`src/rtl/k005297_dmabuscycle.sv`:
```
// K005297 bus-side DMA cycle sequencer: bus arbitration, one word per request, DMA address-counter strobes.
// Optional feature macro K005297_DMA_BURST_EN keeps the bus granted (HOLD) for back-to-back requests.
module k005297_dmabuscycle #(
  parameter logic [5:0] DTACK_TMO = 6'd63
) (
  input  logic        i_MCLK,
  input  logic        i_RST_n,
  input  logic        i_CLK4M_PCEN_n,
  input  logic [7:0]  i_ROT8,
  input  logic        i_XFER_REQ,
  input  logic        i_XFER_WR,
  input  logic        i_XFER_MSK,
  input  logic [15:0] i_DIN,
  output logic [15:0] o_DOUT,
  output logic        o_XFER_DONE,
  output logic        o_BUSERR,
  output logic        o_BR_n,
  output logic        o_BGACK_n,
  output logic        o_AS_n,
  output logic        o_UDS_n,
  output logic        o_LDS_n,
  output logic        o_R_nW,
  output logic [15:0] o_DB,
  output logic        o_DB_OE,
  input  logic        i_BG_n,
  input  logic        i_AS_n,
  input  logic        i_DTACK_n,
  input  logic [15:0] i_DB,
  output logic        o_BDRWADDR_INC,
  output logic        o_MSKADDR_INC,
  output logic        o_ADDR_RST
);

  typedef enum logic [3:0] {
    S_IDLE, S_BUSREQ, S_ACQ, S_ADDR, S_STROBE, S_WAITACK, S_TERM, S_INC, S_RELEASE
`ifdef K005297_DMA_BURST_EN
    , S_HOLD
`endif
  } state_t;

  localparam logic [5:0] TMO_LAST = DTACK_TMO - 6'd1;

  state_t     state;
  logic       wr_q;
  logic       msk_win;   // mask transfer in flight: MSKADDR_INC doubles as the A7-A1 select
  logic       msk_tail;  // hold MSKADDR_INC through one more ROT8[1] cycle after INC
  logic [5:0] tmo_cnt;
`ifdef K005297_DMA_BURST_EN
  localparam logic [2:0] HOLD_LAST = 3'd7;
  logic [2:0] hold_cnt;
`endif

  logic unused_rot;
  assign unused_rot = ^{i_ROT8[7:2], i_ROT8[0]};

  always_ff @(posedge i_MCLK or negedge i_RST_n) begin
    if (!i_RST_n) begin
      state          <= S_IDLE;
      wr_q           <= 1'b0;
      msk_win        <= 1'b0;
      msk_tail       <= 1'b0;
      tmo_cnt        <= '0;
      o_DOUT         <= '0;
      o_XFER_DONE    <= 1'b0;
      o_BUSERR       <= 1'b0;
      o_BR_n         <= 1'b1;
      o_BGACK_n      <= 1'b1;
      o_AS_n         <= 1'b1;
      o_UDS_n        <= 1'b1;
      o_LDS_n        <= 1'b1;
      o_R_nW         <= 1'b1;
      o_DB           <= '0;
      o_DB_OE        <= 1'b0;
      o_BDRWADDR_INC <= 1'b0;
      o_MSKADDR_INC  <= 1'b0;
      o_ADDR_RST     <= 1'b1;
`ifdef K005297_DMA_BURST_EN
      hold_cnt       <= '0;
`endif
    end else if (!i_CLK4M_PCEN_n) begin
      o_ADDR_RST  <= 1'b0;
      o_XFER_DONE <= 1'b0;
      if (msk_tail && i_ROT8[1]) begin
        msk_tail <= 1'b0;
        if (!msk_win) o_MSKADDR_INC <= 1'b0;
      end
      case (state)
        S_IDLE: if (i_XFER_REQ) begin
          wr_q     <= i_XFER_WR;
          msk_win  <= i_XFER_MSK;
          o_DB     <= i_DIN;
          o_BUSERR <= 1'b0;
          o_BR_n   <= 1'b0;
          state    <= S_BUSREQ;
        end
        // Take the bus only once the current master has dropped AS
        S_BUSREQ: if (!i_BG_n && i_AS_n) begin
          o_BGACK_n <= 1'b0;
          o_BR_n    <= 1'b1;
          state     <= S_ACQ;
        end
        S_ACQ: begin
          o_R_nW <= ~wr_q;
          o_AS_n <= 1'b0;
          if (msk_win) o_MSKADDR_INC <= 1'b1;
          state  <= S_ADDR;
        end
        S_ADDR: begin
          o_UDS_n <= 1'b0;
          o_LDS_n <= 1'b0;
          o_DB_OE <= wr_q;
          state   <= S_STROBE;
        end
        S_STROBE: begin
          tmo_cnt <= '0;
          state   <= S_WAITACK;
        end
        S_WAITACK: if (!i_DTACK_n) begin
          if (!wr_q) o_DOUT <= i_DB;
          o_AS_n  <= 1'b1;
          o_UDS_n <= 1'b1;
          o_LDS_n <= 1'b1;
          o_DB_OE <= 1'b0;
          state   <= S_TERM;
        end else if (tmo_cnt == TMO_LAST) begin
          o_AS_n        <= 1'b1;
          o_UDS_n       <= 1'b1;
          o_LDS_n       <= 1'b1;
          o_DB_OE       <= 1'b0;
          o_BUSERR      <= 1'b1;
          msk_win       <= 1'b0;
          o_MSKADDR_INC <= 1'b0;
          o_BGACK_n     <= 1'b1;
          state         <= S_RELEASE;
        end else begin
          tmo_cnt <= tmo_cnt + 6'd1;
        end
        S_TERM: begin
          o_R_nW <= 1'b1;
          if (msk_win) o_MSKADDR_INC  <= 1'b1;
          else         o_BDRWADDR_INC <= 1'b1;
          state <= S_INC;
        end
        S_INC: if (i_ROT8[1]) begin
          o_BDRWADDR_INC <= 1'b0;
          o_XFER_DONE    <= 1'b1;
          if (msk_win) begin
            msk_win  <= 1'b0;
            msk_tail <= 1'b1;
          end
`ifdef K005297_DMA_BURST_EN
          hold_cnt <= '0;
          state    <= S_HOLD;
`else
          o_BGACK_n <= 1'b1;
          state     <= S_RELEASE;
`endif
        end
        S_RELEASE: begin
          o_R_nW <= 1'b1;
          state  <= S_IDLE;
        end
`ifdef K005297_DMA_BURST_EN
        // Bus still owned: a new request skips arbitration
        S_HOLD: if (i_XFER_REQ) begin
          wr_q     <= i_XFER_WR;
          msk_win  <= i_XFER_MSK;
          o_DB     <= i_DIN;
          o_BUSERR <= 1'b0;
          o_R_nW   <= ~i_XFER_WR;
          o_AS_n   <= 1'b0;
          if (i_XFER_MSK) o_MSKADDR_INC <= 1'b1;
          state    <= S_ADDR;
        end else if (hold_cnt == HOLD_LAST) begin
          o_BGACK_n <= 1'b1;
          state     <= S_RELEASE;
        end else begin
          hold_cnt <= hold_cnt + 3'd1;
        end
`endif
        default: state <= S_IDLE;
      endcase
    end
  end

endmodule

```
`config.mk`:
```
export PLATFORM = asap7
export DESIGN_NAME = k005297_dmabuscycle
export DESIGN_NICKNAME = d
export VERILOG_FILES = /design/src/rtl/k005297_dmabuscycle.sv
export SDC_FILE = /design/constraint.sdc
export NUM_CORES = 1
export LEC_CHECK = 0
export ABC_AREA = 1
export BUFFER_PORTS_ARGS = -buffer_cell BUFx4_ASAP7_75t_R
export CORE_AREA = 1 1 10.5 10.7
export CORNER = BC
export CTS_CLUSTER_SIZE = 28
export DETAILED_ROUTE_END_ITERATION = 10
export DIE_AREA = 0 0 11.5 11.7
export GPL_ROUTABILITY_DRIVEN = 0
export GPL_TIMING_DRIVEN = 0
export HOLD_SLACK_MARGIN = 6.0
export MAX_ROUTING_LAYER = M5
export PLACE_DENSITY = 0.86
export SETUP_SLACK_MARGIN = 10.0
export SYNTH_ARGS = -nofsm -noshare
export SYNTH_HDL_FRONTEND = slang
export SYNTH_SLANG_ARGS = --single-unit
```
`constraint.sdc`:
```
# times in ps, capacitances in fF
create_clock -name i_MCLK -period 248 [get_ports i_MCLK]
set_input_delay 74.4 -clock i_MCLK [delete_from_list [all_inputs] [get_ports i_MCLK]]
set_output_delay 74.4 -clock i_MCLK [all_outputs]
set_load 1 [all_outputs]
```
After elaboration in Yosys (flattened, before gate mapping) --
Index checks and enable logic that the tools add are counted. W data, S select, Z words.
Cells by class: equal/unequal tests 17, muxes and demuxes 43, reductions and logical operators 27, add/sub/neg operators 1, bitwise logic cells 3
Operator list (number):
- $pmux W4 S8 | 1
- $mux W1 | 24
- $mux W4 | 5
- $eq A4 B3 Y1 const B | 4
- $pmux W1 S2 | 8
- $reduce_and A4 Y1 | 4
- $ne A2 B2 Y1 const B | 7
- $reduce_bool A2 Y1 | 7
- $mux W6 | 2
- $pmux W6 S2 | 1
- $reduce_and A6 Y1 | 2
- $reduce_and A5 Y1 | 2
- $reduce_and A3 Y1 | 3
- $eq A4 B2 Y1 const B | 2
- $add A6 B1 Y6 const B | 1
- $eq A6 B6 Y1 const B | 1
- $pmux W1 S3 | 2
- $reduce_bool A3 Y1 | 2
- $eq A4 B1 Y1 const B | 1
- $eq A4 B4 Y1 const B | 1
- $logic_not A4 Y1 | 1
- $reduce_or A2 Y1 | 2
- $ne A3 B3 Y1 const B | 1
- $not A1 Y1 | 3
- 3 further kinds | 4
Word-level totals: register bits 56, input port bits 49, output and inout bits 44, logic and storage cells 109

Logic depth before layout (Yosys ltp) --
Gate-level depths: netlist of run 1.
depth after elaboration 5, mapped depth 9, depth with buffers taken out 8

Worst setup path after synthesis of run 1 --
Ideal clock, no wire load.
path kind input -> register, start input i_CLK4M_PCEN_n, end register o_DB[3], arrival time 199.1 ps, path buffers 2, required time 233.3 ps, path slack 34.2 ps, setup time 14.7 ps, cell stages on the path 7, path through BUFx3 -> INVx2 -> NAND2x1 -> NOR2x2 -> BUFx6f -> NOR2x1 -> AO21x1
On the way: cells in the longest elaborated chain, start to end 2
RTL lines:
- start: declaration | line 8 | input logic i_CLK4M_PCEN_n,
- $not A1 Y1 (no line)
- $reduce_and A3 Y1 (no line)
- end signal: assignment | line 91 | o_DB <= i_DIN;
- end: declaration | line 23 | output logic [15:0] o_DB,
Every way passes these cells. A chain may end at the register's enable or synchronous reset.

Worst setup path in the final report of run 1 --
start register state[2], end register tmo_cnt[1]
On the way: cells in the longest elaborated chain, start to end 3, elaborated cells on any way between the ends 7, those cells by class 4 x eq/ne; 1 x mux; 2 x reduce/logical
RTL lines:
- start: declaration | line 43 | state_t state;
- start signal: assignment | line 58 | state <= S_IDLE;
- start signal: assignment | line 94 | state <= S_BUSREQ;
- start signal: assignment | line 100 | state <= S_ACQ;
- $eq A4 B3 Y1 | line 87 | case (state)
- $ne A2 B2 Y1 (no line) / $reduce_bool A2 Y1 (equally long branches)
- $reduce_and A4 Y1 (no line)
- end signal: assignment | line 136 | tmo_cnt <= tmo_cnt + 6'd1;
- end: declaration | line 47 | logic [5:0] tmo_cnt;
Several ways; a longest one is shown, not always the timed one.

==> results.toml, run 1 <==
[layout]
fin_nets = 539
diodes = 0
fin_cells = 561
final_layout_size_suffix_gt1_share_pct = 26.07
layout_commonest_cell = "BUFx4"
mostFrequentLayoutCells = "BUFx4, INVx1, NOR2x1"
area_growth_syn_to_layout_pct = 29.79

[synth]
largest_family_of_logic_cells_by_synthesized_area = "simple AND/OR/NAND/NOR gates"
synth_simple_gate_area_share_pct = 25.68
synth_area_per_cell_sq_um = 0.1361
synth_xor_area_share_pct = 0.6849
synthAdderAreaFrac_pct = 0
synth-async-reset-ratio_pct = 100.0
netlist_area_sq_um = 46.83
synth_cells = 344
number_of_synthesized_register_bits = 56
yosysSeqAreaShare_pct = 45.33
synth.distinct_cells = 29
synth-warning-count = 1
yosys_most_used_dff = "DFFASRHQNx1"
synth_compound_gate_area_share_pct = 18.49

[grt]
grt_pass1_wl_um = 1472
remaining_global_route_overflow = 0
grt_pass1_vias = 3217
grt_start_max_net_pins = 57
grt.total_usage_pct = 10.66

[pwr]
power-per-cell-area_nw_per_um2 = 26850
design_power_total_w = 0.001632
internal-power_w = 0.0009714
pwr-share-comb_pct = 52.2
clk_pwr_share_pct = 9.9
vdd_ir_drop_max_mv = 6.998
power.sequential.fraction_pct = 37.9
netSwitchingFraction_pct = 40.47
p_leak_nw = 31.01
power_switching_w = 0.0006604

[worst_setup_path]
worstPathCellList = "INVx2 > NAND2x2 > NOR2x2 > AO21x1 > BUFx4f > NOR2x2 > NAND2x1 > NAND2x1"
crit_path_end_kind = "register"
cp.arrival_ps = 261
reg2reg_to = "tmo_cnt[1]"
worst-setup-path-type = "register to register"
worstPathMaxFanout = 8
ff2ff_setup_slack_ps = 18
crit_path_start_kind = "register"
crit_buf_inv = 2
reg2reg_from = "state[2]"
worstRegToRegCells = 8
slowest_stage = "DFFASRHQNx1"
critPathTopFamily = "simple AND/OR/NAND/NOR gates"
cp.required_ps = 279
slowest_delay_ps = 72

[clock_tree]
cts_tree = "done"
postCtsSetupRepairBufs = 0
total_number_of_clock_tree_sinks = 56
htree_num_levels = 2
cts_hold_buf = 0
clk_latency_ps = 45
ctsLongestPathBuffers = 2
cts.reportedPaths.clkPinSlew_ps = 41
cts.root.buffer_cell = "BUFx2"
cts_made_buffers = 5
ctsResizeCount = 0

[placed_design]
post_dp_hpwl_um = 706.1
io_buffers = 84
post-place-cells = 553

[routing]
vias_per_cell = 5.882
drt_iter0_drc = 61
wire_per_inst_um = 1.554
routed_wirelength_um = 872
drc = 0
vias = 3300
number_of_nets_with_antenna_violations_after_routing = 0
drt_first_pass_iters = 4

[floorplanning]
starting_density_of_the_core_pct = 52.44
die_footprint_sq_um = 134.6
core_area_sq_um = 89.30
fp.dieW_um = 11.50
height_of_the_die_um = 11.70
io-pin-count = 93
core.rowCount = 35

[timing]
report.final.hold_viol_count = 0
rsz0062_at_grt = "no"
setup_violations = 0
remaining_max_slew_budget_at_the_tightest_pin_pct = 64.75
slew_at_the_pin_with_the_worst_max_slew_slack_ps = 112.8
final-max-slew-violation-count = 0
final.setup_skew_ps = 6.143
timing.fmax_mhz = 4343
setup_total_neg_slack_ps = 0
final_period_minus_worst_setup_slack_ps = 230.2
layout_worst_path_cycle_share_pct = 92.84

[flow_run]
cap_viol_max_count = 0

[outcome]
status = "finished clean"

[worst_hold_path]
worst_hold_path_type = "input pin to asynchronous set/reset pin"
[worst max-delay path by stage]
stage                   startpoint          to  slack (ps)  depth (start not counted)
global placement    i_CLK4M_PCEN_n     o_DB[3]          20                          7
floorplan           i_CLK4M_PCEN_n     o_DB[3]          34                          7
detailed placement  i_CLK4M_PCEN_n     o_DB[4]          18                          7
global route              state[3]  tmo_cnt[1]          10                          8
finish                    state[2]  tmo_cnt[1]          18                          8
CTS                       state[2]     o_DB[8]          18                          7
[cell type report]
class | count | area (sq um)
tie cells | 56 | 2.449
fillers | 455 | 28.52
repair buffers | 84 | 8.573
clock buffers | 5 | 0.3645
plain buffers | 12 | 1.400
inverters | 68 | 3.149
well taps | 70 | 2.041
multi-input cells | 207 | 21.07
clock inverters | 3 | 0.5103
flip-flops and latches | 56 | 21.23
[flip-flops by register name (all words and copies together) (netlist names)]
name and flops:
o_XFER_DONE 1, msk_win 1, o_DOUT 16, o_ADDR_RST 1, o_BR_n 1, o_BUSERR 1
o_AS_n 1, o_BDRWADDR_INC 1, wr_q 1, tmo_cnt 6, state 4, msk_tail 1
o_DB_OE 1, o_BGACK_n 1, o_MSKADDR_INC 1, o_DB 16, o_R_nW 1, o_LDS_n 1
[worst reg2reg max path, stage by stage, from the launching register on]
cell and delay (ps):
DFFASRHQNx1 72, INVx2 18, NAND2x2 18, NOR2x2 26, AO21x1 24, BUFx4f 20
NOR2x2 18, NAND2x1 11, NAND2x1 9
[power by group through the flow]
stage | Clock (W) | Sequential, W | Combinational [W]
2_1_floorplan | 0 | 0.000613 | 0.000571
3_3_place_gp | 0 | 0.000624 | 0.000845
3_5_place_dp | 0 | 0.000627 | 0.000854
4_1_cts | 0.000163 | 0.000617 | 0.000856
5_1_grt | 0.000171 | 0.000628 | 0.000894
6_report | 0.000162 | 0.000618 | 0.000852
[Yosys cell counts (3+ instances only)]
master / n / share of area, %
BUFx6f: 6 / 1.9
OR4x1: 3 / 0.65
BUFx3: 3 / 0.56
OAI21x1: 20 / 5.0
AO21x1: 26 / 4.9
AOI21x1: 28 / 7.0
DFFASRHQNx1: 56 / 45
INVx2: 4 / 0.50
NAND2x1: 41 / 7.7
NOR2x2: 7 / 2.2
NAND3x1: 5 / 1.7
NAND2x2: 3 / 0.93
NOR2x1: 59 / 11
INVx1: 61 / 5.7
[cell families after synthesis]
family	after synthesis
buffers and inverters	80
xor gates and xnor gates	2
and+or+nand+nor	125
other	1
AOI/OAI and AO/OA	80
DFF	56
[routing by layer]
layer | GRT usage (%) | share of wire [%] | routed length (um)
M2 | 18.77 | 38 | 328
M7 | - | 0 | 0
M6 | - | 0 | 0
M4 | 2.998 | 9.6 | 84
M5 | 1.734 | 4.4 | 38
M3 | 16.51 | 48 | 421
[per-stage QoR]
| stage | utilization [%] | instance area (sq um) | hold slack [ps] | setup slack [ps] |
|---|---|---|---|---|
| 3_3_place_gp | 67.02 | 59.85 | 38.94 | 20.25 |
| 3_5_place_dp | 67.02 | 59.85 | 39.42 | 17.58 |
| 4_1_cts | 68.00 | 60.73 | 40.25 | 17.89 |
| 5_1_grt | 68.07 | 60.78 | 38.33 | 10.27 |
| 6_report | 68.07 | 60.78 | 38.03 | 17.76 |
| 2_1_floorplan | - | 49.24 | 37.93 | 34.19 |
Power figures use the tool's default switching activity.
==> run 2, diff against run 1 <==
- RECOVER_POWER: unset -> 50
==> run 2 against run 1 <==
Final cell count stayed put; via count hardly changed; sequential share of layout area is 0.14 points higher.
==> results.toml, run 2 (synthesis results as in run 1) <==
[outcome]
status = "finished clean"

[worst_setup_path]
slowest_stage = "DFFASRHQNx1"
crit_path_start_kind = "register"
crit_buf_inv = 2
worst_setup_path_endpoint = "o_DB[10]"
reg2reg_from = "state[3]"
worstRegToRegCells = 7
worstPathCellList = "NAND2x2 > NOR2x2 > INVx3 > NOR2x1 > BUFx2 > NOR2x1 > AO21x1"
worst-setup-path-type = "register to register"
critical_path.startpoint = "state[3]"
worstPathMaxFanout = 10
slowest_delay_ps = 72
cp.arrival_ps = 267
critPathTopFamily = "simple AND/OR/NAND/NOR gates"
ff2ff_setup_slack_ps = 15
reg2reg_to = "o_DB[10]"
crit_path_end_kind = "register"
cp_num_cells = 7
cp.required_ps = 282
cp_most_frequent_cell = "NOR2x1"

[pwr]
p_leak_nw = 30.75
power-per-cell-area_nw_per_um2 = 26840
design_power_total_w = 0.001625
vdd_ir_drop_max_mv = 7.001

[routing]
drt_first_pass_iters = 2
routed.top_layer = "M5"
drt_iter0_drc = 46
number_of_nets_with_antenna_violations_after_routing = 0
wl_m3_um = 429
routed_wirelength_um = 876
wire_per_inst_um = 1.561
vias = 3299
drc = 0
m2_length_um = 326
routed-wl-m4_um = 82
vias_per_cell = 5.881

[layout]
biggestRegsByFlops = "o_DB: 16 flops, o_DOUT: 16 flops, tmo_cnt: 6 flops"
area_growth_syn_to_layout_pct = 29.27
final_layout_size_suffix_gt1_share_pct = 25.46
diodes = 0
fin_nets = 539
fill_cells = 460
stdcell_area_sq_um = 60.54
fin_cells = 561
layout_commonest_cell = "BUFx4"
mostFrequentLayoutCells = "BUFx4, INVx1, NOR2x1"

[clock_tree]
ctsLongestPathBuffers = 2
cts.reportedPaths.clkPinSlew_ps = 41
total_number_of_clock_tree_sinks = 56
cts_tree = "done"
htree_num_levels = 2
cts_hold_buf = 0
clk_latency_ps = 45
cts.root.buffer_cell = "BUFx2"
cts_made_buffers = 5

[floorplanning]
core.rowCount = 35
core_area_sq_um = 89.30
fp.dieW_um = 11.50
die_footprint_sq_um = 134.6
starting_density_of_the_core_pct = 52.44
io-pin-count = 93
height_of_the_die_um = 11.70

[placed_design]
post_dp_hpwl_um = 706.1
post_dp_cell_area_sq_um = 59.85
post-place-cells = 553
io_buffers = 84

[grt]
grt_start_max_net_pins = 57
grt_pass1_vias = 3217
grt_pass1_wl_um = 1472
grt.total_usage_pct = 10.66
remaining_global_route_overflow = 0

[timing]
slew_at_the_pin_with_the_worst_max_slew_slack_ps = 193.5
final_period_minus_worst_setup_slack_ps = 232.9
final-max-slew-violation-count = 0
setup_violations = 0
fin_hold_ws_ps = 40.18
layout_worst_path_cycle_share_pct = 93.91
setup_total_neg_slack_ps = 0
rsz0062_at_grt = "no"
final.setup_skew_ps = 5.636
report.final.hold_viol_count = 0
timing.fmax_mhz = 4294
remaining_max_slew_budget_at_the_tightest_pin_pct = 39.53

[worst_hold_path]
worst_hold_path_type = "register to register"

[flow_run]
cap_viol_max_count = 0
[run 2: cell count changes in the layout (fill, tap and decap cells not counted)]
cell,delta
BUFx2,+3
NOR2x1,+2
NOR2x2,-2
BUFx3,-1
BUFx4,-1
BUFx6f,-1
INVx1,+1
INVx2,-1
[run 2: worst min-delay path by stage]
stage / startpoint / cells past startpoint / to / slack, ps
6_report: o_DOUT[1] / 1 / o_DOUT[1] / 40
5_1_grt: i_DIN[4] / 2 / o_DB[4] / 38
4_1_cts: o_DOUT[2] / 1 / o_DOUT[2] / 40
3_5_place_dp: o_DOUT[1] / 1 / o_DOUT[1] / 39
3_3_place_gp: o_DOUT[1] / 1 / o_DOUT[1] / 39
2_1_floorplan: o_BUSERR / 1 / o_BUSERR / 38
[run 2: layout make-up]
| type | instances | area, sq um | area share [%] |
|---|---|---|---|
| clock inverters | 3 | 0.5103 | 0.8430 |
| flip-flops and latches | 56 | 21.23 | 35.07 |
| clock buffers | 5 | 0.3645 | 0.6021 |
| plain buffers | 12 | 1.312 | 2.168 |
| multi-input cells | 207 | 20.95 | 34.61 |
| inverters | 68 | 3.135 | 5.178 |
| tie cells | 56 | 2.449 | 4.046 |
| repair buffers | 84 | 8.544 | 14.11 |
| well taps | 70 | 2.041 | 3.372 |
[run 2: what timing repair did]
item                       4_1_cts  5_1_grt
setup buffers                    0        0
setup endpoints to repair        0        5
gates resized for setup          0        1
[run 2: metrics by stage]
step / utilization (%) / setup slack, ps
floorplan: - / 34.19
global placement: 67.02 / 20.25
detailed placement: 67.02 / 17.58
CTS: 68.00 / 17.89
global route: 67.79 / 6.224
finish: 67.79 / 15.10
[run 2: where the power goes]
group / leakage, nW / switching, W / total [W] / internal, W
sequential: 6.48 / 0.000111 / 0.000618 / 0.000507
clock: 0.458 / 0.000121 / 0.000160 / 0.0000399
combinational: 23.8 / 0.000424 / 0.000846 / 0.000422
total: 30.7 / 0.000656 / 0.00162 / 0.000969
[run 2: routing by layer]
layer / vias up / track usage, %
M6: 0 / -
M1: 1289 / -
M3: 183 / 16.51
M7: - / -
M2: 1783 / 18.77
M5: 0 / 1.734
M4: 44 / 2.998
